`src/rtl/cpu_types_pkg.sv`:
```
// Shared CPU-side types: bus words, RAM handshake state, and the
// memory arbiter's FSM and channel encodings.
package cpu_types_pkg;

    typedef logic [31:0] word_t;

    typedef enum logic [1:0] {
        FREE   = 2'd0,
        BUSY   = 2'd1,
        ACCESS = 2'd2,
        ERROR  = 2'd3
    } ramstate_t;

    typedef enum logic [1:0] {
        IDLE   = 2'd0,
        DGRANT = 2'd1,
        IGRANT = 2'd2,
        FAULT  = 2'd3
    } arb_state_t;

    typedef enum logic {
        INSTR = 1'b0,
        DATA  = 1'b1
    } arb_chan_t;

endpackage

```
`src/rtl/mem_arbiter_if.sv`:
```
// Request-unit and RAM-side signals of the memory arbiter.
// The slave view is the arbiter; the master view is its environment.
interface mem_arbiter_if;
    import cpu_types_pkg::*;

    logic      iREN;
    word_t     iaddr;
    logic      ihit;
    word_t     iload;
    logic      dREN;
    logic      dWEN;
    word_t     daddr;
    word_t     dstore;
    logic      dhit;
    word_t     dload;
    logic      ramREN;
    logic      ramWEN;
    word_t     ramaddr;
    word_t     ramstore;
    word_t     ramload;
    ramstate_t ramstate;
    logic      err;

    modport slave (
        input  iREN, iaddr, dREN, dWEN, daddr, dstore, ramload, ramstate,
        output ihit, iload, dhit, dload, ramREN, ramWEN, ramaddr, ramstore, err
    );

    modport master (
        output iREN, iaddr, dREN, dWEN, daddr, dstore, ramload, ramstate,
        input  ihit, iload, dhit, dload, ramREN, ramWEN, ramaddr, ramstore, err
    );

endinterface

```
`src/rtl/arb_watchdog.sv`:
```
// Grant watchdog: 8-bit saturating cycle counter that flags a grant
// which has waited TIMEOUT cycles for RAM completion.
module arb_watchdog #(
    parameter int TIMEOUT = 64
) (
    input  logic CLK,
    input  logic nRST,
    input  logic clear,
    input  logic enable,
    output logic expired
);

    localparam logic [7:0] LIMIT = 8'(TIMEOUT - 1);

    logic [7:0] count;

    always_ff @(posedge CLK or negedge nRST) begin
        if (!nRST) begin
            count <= '0;
        end else if (clear) begin
            count <= '0;
        end else if (enable && count != '1) begin
            count <= count + 8'd1;
        end
    end

    // Fires during the TIMEOUT-th waiting cycle so the FSM leaves on that edge.
    assign expired = enable && (count >= LIMIT);

endmodule

```
`src/rtl/mem_arbiter.sv`:
```
// Round-robin arbiter between instruction fetch and data access for the
// single shared RAM port, with sticky fault on RAM error or watchdog expiry.
module mem_arbiter #(
    parameter int TIMEOUT = 64
) (
    input  logic          CLK,
    input  logic          nRST,
    mem_arbiter_if.slave  bus
);
    import cpu_types_pkg::*;

    arb_state_t state, state_nxt;
    arb_chan_t  last, last_nxt;

    logic dreq, ireq, access, ramerr, grant, expired;

    assign dreq   = bus.dREN | bus.dWEN;
    assign ireq   = bus.iREN;
    assign access = (bus.ramstate == ACCESS);
    assign ramerr = (bus.ramstate == ERROR);
    assign grant  = (state == DGRANT) || (state == IGRANT);

    arb_watchdog #(.TIMEOUT(TIMEOUT)) u_watchdog (
        .CLK     (CLK),
        .nRST    (nRST),
        .clear   (!grant),
        .enable  (grant && !access),
        .expired (expired)
    );

    always_ff @(posedge CLK or negedge nRST) begin
        if (!nRST) begin
            state <= IDLE;
            last  <= INSTR;
        end else begin
            state <= state_nxt;
            last  <= last_nxt;
        end
    end

    always_comb begin
        state_nxt = state;
        last_nxt  = last;
        case (state)
            IDLE: begin
                if (dreq && ireq)
                    state_nxt = (last == INSTR) ? DGRANT : IGRANT;
                else if (dreq)
                    state_nxt = DGRANT;
                else if (ireq)
                    state_nxt = IGRANT;
            end
            DGRANT: begin
                if (ramerr) begin
                    state_nxt = FAULT;
                end else if (!dreq) begin
                    state_nxt = IDLE;
                end else if (access) begin
                    state_nxt = IDLE;
                    last_nxt  = DATA;
                end else if (expired) begin
                    state_nxt = FAULT;
                end
            end
            IGRANT: begin
                if (ramerr) begin
                    state_nxt = FAULT;
                end else if (!ireq) begin
                    state_nxt = IDLE;
                end else if (access) begin
                    state_nxt = IDLE;
                    last_nxt  = INSTR;
                end else if (expired) begin
                    state_nxt = FAULT;
                end
            end
            FAULT: state_nxt = FAULT;
            default: state_nxt = IDLE;
        endcase
    end

    always_comb begin
        bus.ramREN   = 1'b0;
        bus.ramWEN   = 1'b0;
        bus.ramaddr  = '0;
        bus.ramstore = '0;
        bus.ihit     = 1'b0;
        bus.iload    = '0;
        bus.dhit     = 1'b0;
        bus.dload    = '0;
        bus.err      = (state == FAULT);
        case (state)
            DGRANT: begin
                bus.ramWEN   = bus.dWEN;
                bus.ramREN   = bus.dREN & ~bus.dWEN;
                bus.ramaddr  = bus.daddr;
                bus.ramstore = bus.dstore;
                if (access && dreq) begin
                    bus.dhit  = 1'b1;
                    bus.dload = bus.ramload;
                end
            end
            IGRANT: begin
                bus.ramREN  = 1'b1;
                bus.ramaddr = bus.iaddr;
                if (access && ireq) begin
                    bus.ihit  = 1'b1;
                    bus.iload = bus.ramload;
                end
            end
            default: ;
        endcase
    end

endmodule

```
`src/flat_wrapper.sv`:
```
// flat-port wrapper written by rule: the top's interface ports become plain ports
module mem_arbiter_flat import cpu_types_pkg::*;
#(
    parameter int TIMEOUT = 64
)
  (CLK, nRST, bus_iREN, bus_iaddr, bus_dREN, bus_dWEN, bus_daddr, bus_dstore, bus_ramload, bus_ramstate, bus_ihit, bus_iload, bus_dhit, bus_dload, bus_ramREN, bus_ramWEN, bus_ramaddr, bus_ramstore, bus_err);
  mem_arbiter_if bus_i ();
  input  logic CLK;
  input  logic nRST;
  input wire logic [$bits(bus_i.iREN)-1:0] bus_iREN;
  input wire logic [$bits(bus_i.iaddr)-1:0] bus_iaddr;
  input wire logic [$bits(bus_i.dREN)-1:0] bus_dREN;
  input wire logic [$bits(bus_i.dWEN)-1:0] bus_dWEN;
  input wire logic [$bits(bus_i.daddr)-1:0] bus_daddr;
  input wire logic [$bits(bus_i.dstore)-1:0] bus_dstore;
  input wire logic [$bits(bus_i.ramload)-1:0] bus_ramload;
  input wire logic [$bits(bus_i.ramstate)-1:0] bus_ramstate;
  output wire logic [$bits(bus_i.ihit)-1:0] bus_ihit;
  output wire logic [$bits(bus_i.iload)-1:0] bus_iload;
  output wire logic [$bits(bus_i.dhit)-1:0] bus_dhit;
  output wire logic [$bits(bus_i.dload)-1:0] bus_dload;
  output wire logic [$bits(bus_i.ramREN)-1:0] bus_ramREN;
  output wire logic [$bits(bus_i.ramWEN)-1:0] bus_ramWEN;
  output wire logic [$bits(bus_i.ramaddr)-1:0] bus_ramaddr;
  output wire logic [$bits(bus_i.ramstore)-1:0] bus_ramstore;
  output wire logic [$bits(bus_i.err)-1:0] bus_err;
  assign bus_i.iREN = bus_iREN;
  assign bus_i.iaddr = bus_iaddr;
  assign bus_i.dREN = bus_dREN;
  assign bus_i.dWEN = bus_dWEN;
  assign bus_i.daddr = bus_daddr;
  assign bus_i.dstore = bus_dstore;
  assign bus_i.ramload = bus_ramload;
  assign bus_i.ramstate = bus_ramstate;
  assign bus_ihit = bus_i.ihit;
  assign bus_iload = bus_i.iload;
  assign bus_dhit = bus_i.dhit;
  assign bus_dload = bus_i.dload;
  assign bus_ramREN = bus_i.ramREN;
  assign bus_ramWEN = bus_i.ramWEN;
  assign bus_ramaddr = bus_i.ramaddr;
  assign bus_ramstore = bus_i.ramstore;
  assign bus_err = bus_i.err;
  mem_arbiter #(.TIMEOUT(TIMEOUT)) u_core (.CLK(CLK), .nRST(nRST), .bus(bus_i));
endmodule
```
`config.mk`:
```
export PLATFORM = asap7
export DESIGN_NAME = mem_arbiter_flat
export DESIGN_NICKNAME = d
export VERILOG_FILES = /design/src/rtl/cpu_types_pkg.sv /design/src/rtl/mem_arbiter_if.sv /design/src/rtl/arb_watchdog.sv /design/src/rtl/mem_arbiter.sv /design/src/flat_wrapper.sv
export SDC_FILE = /design/constraint.sdc
export NUM_CORES = 1
export LEC_CHECK = 0
export ABC_AREA = 0
export BUFFER_PORTS_ARGS = -buffer_cell BUFx4_ASAP7_75t_R
export CORE_MARGIN = 1
export CORE_UTILIZATION = 27
export CORNER = BC
export CTS_BUF_LIST = BUFx8_ASAP7_75t_R
export DETAILED_ROUTE_END_ITERATION = 7
export PLACE_DENSITY = 0.68
export SYNTH_ARGS = -nofsm -noshare
export SYNTH_HDL_FRONTEND = slang
export SYNTH_SLANG_ARGS = --single-unit
```
`constraint.sdc`:
```
# times in ps, capacitances in fF
create_clock -name CLK -period 190 [get_ports CLK]
set_input_delay 19 -clock CLK [delete_from_list [all_inputs] [get_ports CLK]]
set_output_delay 19 -clock CLK [all_outputs]
set_load 10 [all_outputs]
```
# Word-level counts from Yosys, hierarchy flattened
# Index checks and enable logic that the tools add are counted.
[classes] n_addsub=1 magnitude_cmp=1 n_eq_ne=14 n_mux=32 n_bitwise=3 reduce_logical=11
[ops] op="$mux 32" count=5
[ops] op="$pmux 32 s2" count=1
[ops] op="$mux 2" count=10
[ops] op="$mux 8" count=2
[ops] op="$mux 1" count=11
[ops] op="$add 8x1->8 const B" count=1
[ops] op="$eq 2x2->1 const B" count=4
[ops] op="$ge 8x6->1 const B" count=1
[ops] op="$ne 2x2->1 const B" count=4
[ops] op="$ne 8x8->1 const B" count=1
[ops] op="$pmux 2 s4" count=1
[ops] op="$reduce_and 7->1" count=1
[ops] op="$logic_and 1x1->1" count=6
[ops] op="$ne 2x1->1 const B" count=3
[ops] op="$ne 4x2->1 const B" count=1
[ops] op="$pmux 1 s2" count=2
[ops] op="$eq 2x1->1 const B" count=1
[ops] op="$logic_not 2->1" count=1
[ops] op="$reduce_bool 2->1" count=1
[ops] op="$and 1x1->1" count=1
[ops] op="$logic_not 1->1" count=1
[ops] op="$logic_or 1x1->1" count=1
[ops] op="$not 1->1" count=1
[ops] op="$or 1x1->1" count=1
[totals] regBits=11 input_bits=135 output_inout_bits=133 elab_cells=65

# Longest topological paths before layout
# Gate-level depths: netlist of the first run.
[logic_depth] word_depth=9 ltp_mapped=6 depth_no_buf=5

# Cells and area by module
# From an unflattened synthesis of the first run, not the netlist that was laid out.
[unflattened] cells_unflattened=232 hier_area_um2=26.069
[by_module_without_submodules] mod="mem_arbiter" n_inst=1 cells_per_inst=187 area_per_inst_um2=19.566 seq_area_each_um2=1.137
[by_module_without_submodules] mod="arb_watchdog" n_inst=1 cells_per_inst=45 area_per_inst_um2=6.503 seq_area_each_um2=3.033

# Least setup slack after synthesis of the first run
# OpenSTA, ideal clock, no wires.
[synth_path] kind="reg2out" startpoint="register u_core.state[0]" endpoint="output bus_dload[0]" arrival_ps=168.0 required_time_ps=171.0 slack_ps=3.0 path_stages_with_launch=6 path_cell_list="DFFASRHQNx1 INVx3 AND2x4 AND3x4 BUFx6f AND2x2"
[synth_via] elab_chain_cells=2
[synth_rtl] element="start, declared" line="mem_arbiter.sv:12" text="arb_state_t state, state_nxt;"
[synth_rtl] element="start signal, assigned" line="mem_arbiter.sv:36" text="state <= state_nxt;"
[synth_rtl] element="$eq 2x1->1" line="mem_arbiter.sv:92" text="case (state)"
[synth_rtl] element="$mux 32" line="mem_arbiter.sv:92"
[synth_rtl] element="end, declared" line="flat_wrapper.sv:21" text="output wire logic [$bits(bus_i.dload)-1:0] bus_dload;"
# Every way passes these cells.

# Worst setup path after layout of the first run
[layout_path] startpoint="register u_core.state[0]" endpoint="output bus_iload[23]"
[layout_via] elab_chain_cells=2
[layout_rtl] element="$eq 2x2->1" line="mem_arbiter.sv:92"
[layout_rtl] element="$mux 32" line="mem_arbiter.sv:92"
[layout_rtl] element="end, declared" line="flat_wrapper.sv:19" text="output wire logic [$bits(bus_i.iload)-1:0] bus_iload;"
# Every way passes these cells.

==> results of run 1 <==
==> cell usage in the layout, fill, tap and decap left out, types with 6 or more instances in the layout <==
master       Yosys  routed
BUFx12f          1      33
AND3x1          35      35
OAI21x1          9       9
AO22x2           0      32
AND2x4          12      32
BUFx3            0      13
INVx1            7       8
BUFx6f           5      73
AND2x2          58      37
DFFASRHQNx1     11      11
AND3x4           1       6
TIEHIx1          1      11
BUFx4            0     168
==> worst max-delay path, delay by kind of cell, from the launching register on <==
kind	cells	cell delay [ps]
buffers and inverters	4	52
AND/OR/NAND/NOR	2	48
flip-flops	1	47
==> layout make-up <==
cell class	instances	area share
repair buffers	292	0.555
multi-input cells	189	0.324
inverters	10	0.00851
repair inverters	3	0.00490
clock buffers	3	0.00766
well taps	72	0.0307
clock inverters	1	0.000639
tie cells	11	0.00702
flip-flops and latches	11	0.0609
==> cells in the mapped netlist <==
master        n
AOI21x1       1
AND3x4        1
NOR3x1        1
AND5x1        1
AO22x1       32
NOR2x1        3
XOR2x1        2
INVx1         7
NOR3x2        1
OR4x2         1
AO32x1        1
AO21x1        5
BUFx6f        5
OA211x2       5
OR2x2         3
NAND2x2       1
AND3x1       35
TIEHIx1       1
NAND2x1       4
AO222x2       1
INVx3         1
AND2x2       58
AND2x4       12
BUFx12f       1
INVx4         2
OR3x1         4
AND3x2        1
OA21x2        2
DFFASRHQNx1  11
BUFx4f        2
BUFx2        12
OAI21x1       9
==> layer usage <==
metal | wire (µm) | share of wire | global-route usage
M2 | 441 | 0.32 | 0.198
M4 | 246 | 0.18 | 0.0829
M7 | 0 | 0 | 0
M3 | 569 | 0.42 | 0.192
M6 | 0 | 0 | 0
M5 | 103 | 0.076 | 0.0470
==> flip-flops by register name (all words and copies together), names as in the netlist <==
name / count
u_core.last: 1
u_core.state: 2
u_core.u_watchdog.count: 8
==> worst paths after layout <==
kind | start | to | depth (start not counted)
min in group CLK | bus_iREN | u_core.state[0] | 3
setup reg to reg | u_core.state[1] | u_core.state[1] | 4
hold reg to reg | u_core.u_watchdog.count[7] | u_core.u_watchdog.count[7] | 1
hold / removal | nRST | u_core.u_watchdog.count[5] | 3
setup / recovery | u_core.state[0] | bus_iload[23] | 6
max in group asynchronous | nRST | u_core.u_watchdog.count[3] | 4
==> power groups by stage <==
stage | logic, mW | clock network, mW | registers [mW]
2_1_floorplan | 1.23 | 0 | 0.130
4_1_cts | 1.98 | 0.104 | 0.123
6_report | 2.15 | 0.103 | 0.123
5_1_grt | 2.19 | 0.107 | 0.125
3_5_place_dp | 1.77 | 0 | 0.124
3_3_place_gp | 1.76 | 0 | 0.124
==> cells by family after synthesis <==
logic type	count (synthesis)	synth area share
other	1	0.00166
flip-flops	11	0.158
buffers and inverters	30	0.101
AND/OR/NAND/NOR	126	0.465
XOR/XNOR	2	0.0133
AO/OA/AOI/OAI	56	0.261
==> through the flow <==
step / setup WS [ps] / cell area, µm² / hold slack [ps]
3_3_place_gp: 5.94 / 55.0 / 28.4
5_1_grt: -18.9 / 68.5 / 9.83
6_report: -14.7 / 68.5 / 9.37
3_5_place_dp: 4.59 / 55.0 / 28.4
4_1_cts: -14.4 / 63.5 / 9.39
2_1_floorplan: 3.03 / 26.8 / 2.10
==> what timing repair did <==
item / 4_1_cts / 5_1_grt
endpoints found under the hold margin: 11 / 0
resized for setup: 227 / 87
hold buffers: 3 / 0
setup endpoints to repair: 132 / 132
setup buffers: 4 / 3
pin swaps: 13 / 33
cloned: 8 / 5
==> flow_metrics.tcl, run 1 <==
set metrics [dict create \
    status "finished with violations" \
    violations "setup timing" \
    vias 3584 \
    grt_start_max_net_pins 37 \
    clock_latency_ps 32 \
    finalSetupViolCount 115 \
    vdd_drop_max_mv 18.0 \
    yosys.area.top_type "AND2x2" \
    power_density_nw_per_um2 34600 \
    critPathMaxFanout 8 \
    antennaDiodeCount 0 \
    clock-sinks 11 \
    holdCritPathClass "primary input to asynchronous set/reset pin" \
    grtUsageTotal 0.105 \
    path_cells "INVx3 > OR4x2 > BUFx6f > INVx6 > AND2x4 > BUFx12f" \
    worstPathRequired_ps 171 \
    yosysTopAreaCellShare 0.193 \
    first_pass_iters 3 \
    ff_latch_area_um2 4.17 \
    grt-ovfl-total 0 \
    seqPwrFrac 0.052 \
    fin_crit_ps 205 \
    grt_pass1_wl_um 1870 \
    rows 36 \
    clkPwrFrac 0.043 \
    skew_ps 0.751 \
    ys_warn_count 1 \
    dp_cells 565 \
    drv_cap 0 \
    wire_per_inst_um 2.30 \
    multi_input_area_um2 22.2 \
    root_buffer "BUFx8" \
    synth_top_cells_by_area "AND2x2 (19%), AO22x1 (16%), DFFASRHQNx1 (16%)" \
    die_w_um 11.9 \
    critical_path.max_stage_delay_ps 47 \
    drive_above_1_share 0.815 \
    initial_utilization 0.276 \
    clockBufferDepth 2 \
    rsz0062_at_grt "true" \
    drt_iter0_drc 82 \
    die_h_um 11.9 \
    worst_ep_arrival_time_ps 186 \
    cp_slowest_cell "DFFASRHQNx1" \
    p_total_mw 2.37 \
    ant_nets 0 \
    swShare 0.537 \
    p_switching_mw 1.27 \
    grt_pass1_vias 3522 \
    slew_violations 0 \
    gp_congestion 0.578 \
    p_int_mw 1.10 \
    htreeDepth 1 \
    critPathCaptureType "output port" \
    ys_ff_latch 11 \
    fmax_mhz 4880 \
    synth.avg_cell_area_um2 0.117 \
    totalNegativeSetupSlack_ps -978 \
    routed_via_density 6.05 \
    setup_slack_ps -14.7 \
    post-route-util 0.717 \
    syn2layout_area_growth_pct 160 \
    yosysSeqAreaShare 0.158 \
    combPwrFrac 0.905 \
    die-area_um2 141 \
    syn_inst 226 \
    io_pins 268 \
    port_buffers 267 \
    path_class "flop to output port" \
    worst_pin_slew_ps 67.5 \
    cts_buffers 3 \
    crit_path_start_kind "flop" \
    syn_area_um2 26.3 \
    synth.distinct_cells 32 \
    regToRegSetupSlack_ps 15 \
    nFillCells 475 \
    drc 0 \
    cts_tree "built" \
    clk_pin_slew_ps 8 \
    min_period_over_period 1.08 \
    final-hold-violation-count 0 \
    design.core.area_um2 95.5 \
    hpwl_um 1010 \
    slew_headroom 0.789 \
    stdcell_count 592 \
    final_net_count 656 \
    drt_wl_total_um 1360 \
    leakage_nw 60.0 \
]
Note: power is estimated with default switching activity, not from simulation.
==> inputs of run 2 (changes only) <==
- clock period: 190 -> 211 ps (I/O delays scaled with it)
==> run 2 against run 1 <==
  * Clock power shrank 7%
  * Highest routed layer unchanged
  * Sequential cell count is the same
  * Sequential share of layout area grew 1.2 points
  * Total power shrank 24%
  * Largest cell class unchanged
  * The run now ends clean
  * Register-to-register slack gained 7 ps
==> flow_metrics.tcl, run 2 (synthesis results as in run 1) <==
set metrics [dict create \
    layout_commonest_cell "BUFx4" \
    final-hold-violation-count 0 \
    design.core.area_um2 95.5 \
    worstPathRequired_ps 190 \
    vdd_drop_max_mv 12.8 \
    critPathMaxFanout 34 \
    slew_violations 0 \
    fin_crit_ps 207 \
    drt_wl_total_um 1190 \
    cts_buffers 3 \
    gp_congestion 0.565 \
    initial_utilization 0.276 \
    power_density_nw_per_um2 31400 \
    post-route-util 0.598 \
    routed_via_density 5.95 \
    clock-sinks 11 \
    antennaDiodeCount 0 \
    ant_nets 0 \
    rsz0062_at_grt "false" \
    grt-ovfl-total 0 \
    rows 36 \
    grtUsageTotal 0.0966 \
    nFillCells 537 \
    status "finished, final reports clean" \
    io_pins 268 \
    die_w_um 11.9 \
    finalSetupViolCount 0 \
    totalNegativeSetupSlack_ps 0 \
    hpwl_um 988 \
    path_class "flop to output port" \
    clockBufferDepth 2 \
    clk_pin_slew_ps 9 \
    cp_slowest_cell "DFFASRHQNx1" \
    holdCritPathClass "primary input to asynchronous set/reset pin" \
    critPathCaptureType "output port" \
    drive_above_1_share 0.744 \
    syn2layout_area_growth_pct 117 \
    min_period_over_period 0.981 \
    final_cell_mix "BUFx4 (235), AND2x2 (57), AND3x1 (35)" \
    regMostFlops "u_core.u_watchdog.count" \
    slew_headroom 0.779 \
    largest_register_ffs 8 \
    worstRegToRegCells 4 \
    design_area_um2 57.2 \
    first_pass_iters 3 \
    wire_per_inst_um 2.08 \
    clock_latency_ps 33 \
    grt_pass1_wl_um 1740 \
    reg_top3 "u_core.u_watchdog.count: 8 flops, u_core.state: 2 flops, u_core.last: 1 flops" \
    path_cells "BUFx3 > AND2x6 > AO22x1 > BUFx4" \
    worst_ep_arrival_time_ps 186 \
    worst_pin_slew_ps 70.6 \
    leakage_nw 42.5 \
    root_buffer "BUFx8" \
    die_h_um 11.9 \
    holdWs_ps 0.776 \
    fmax_mhz 4830 \
    grt_start_max_net_pins 37 \
    critical_path.max_stage_delay_ps 47 \
    grt_pass1_vias 3424 \
    drc 0 \
    drt_iter0_drc 92 \
    die-area_um2 141 \
    skew_ps 1.07 \
    vias 3403 \
    crit_path_start_kind "flop" \
    drv_cap 0 \
    final_net_count 636 \
    htreeDepth 1 \
    port_buffers 267 \
    dpl_cell_area_um2 54.5 \
    cts_tree "built" \
]
==> run 2: cell count changes in the layout (fill, tap and decap cells not counted), sizes merged <==
cell,change
BUF,-16
AND3,-4
==> run 2: where the power goes <==
part	total (mW)	switching (mW)	internal [mW]	leakage, nW
combinational	1.59	0.997	0.593	40.8
clock	0.0957	0.0304	0.0653	0.473
sequential	0.111	0.0249	0.0861	1.19
==> run 2: stage by stage <==
step | setup slack (ps) | total power [mW] | instances
2_1_floorplan | 21.9 | 1.22 | 236
3_3_place_gp | 21.7 | 1.68 | 560
3_5_place_dp | 20.9 | 1.68 | 560
4_1_cts | 0.258 | 1.79 | 571
5_1_grt | 0.350 | 1.84 | 572
6_report | 4.02 | 1.80 | 572
==> run 2: path summary, 6_finish.rpt <==
check	startpoint	to	slack [ps]
max	u_core.state[0]	bus_ramaddr[24]	4
min	nRST	u_core.u_watchdog.count[3]	0.8
max reg2reg	u_core.state[1]	u_core.state[1]	22
min reg2reg	u_core.u_watchdog.count[7]	u_core.u_watchdog.count[7]	49
max in group asynchronous	nRST	u_core.state[1]	199
min in group CLK	bus_iREN	u_core.state[0]	26
==> run 2: worst max-delay path, delay by kind of cell (launching register included) <==
kind / cells / cell delay (ps)
AO/OA/AOI/OAI: 1 / 26
flip-flops: 1 / 47
buffers and inverters: 2 / 47
AND/OR/NAND/NOR: 1 / 24
==> run 2: repair_timing <==
item                                    in CTS  in global routing
gates cloned                                 4                  0
setup buffers                                2                  1
endpoints found under the hold margin       11                  0
resized for setup                           41                 24
pin swaps                                    1                  1
hold buffers                                 1                  0
endpoints found under the setup margin      97                 58
==> run 2: layer usage <==
layer / wire, µm / GRT usage
M2: 390 / 0.193
M3: 478 / 0.176
M4: 229 / 0.0733
M5: 90 / 0.0367
M6: 0 / 0
M7: 0 / 0
==> run 2: layout make-up <==
class,count,area (µm²),area share
Timing Repair Buffer,276,29.2,0.510
Tap cell,72,2.10,0.0367
Inverter,10,0.583,0.0102
Multi-Input combinational cell,185,19.8,0.346
Clock inverter,1,0.0437,0.000765
Tie cell,11,0.481,0.00842
Timing Repair inverter,3,0.335,0.00587
Sequential cell,11,4.17,0.0729
Clock buffer,3,0.525,0.00918
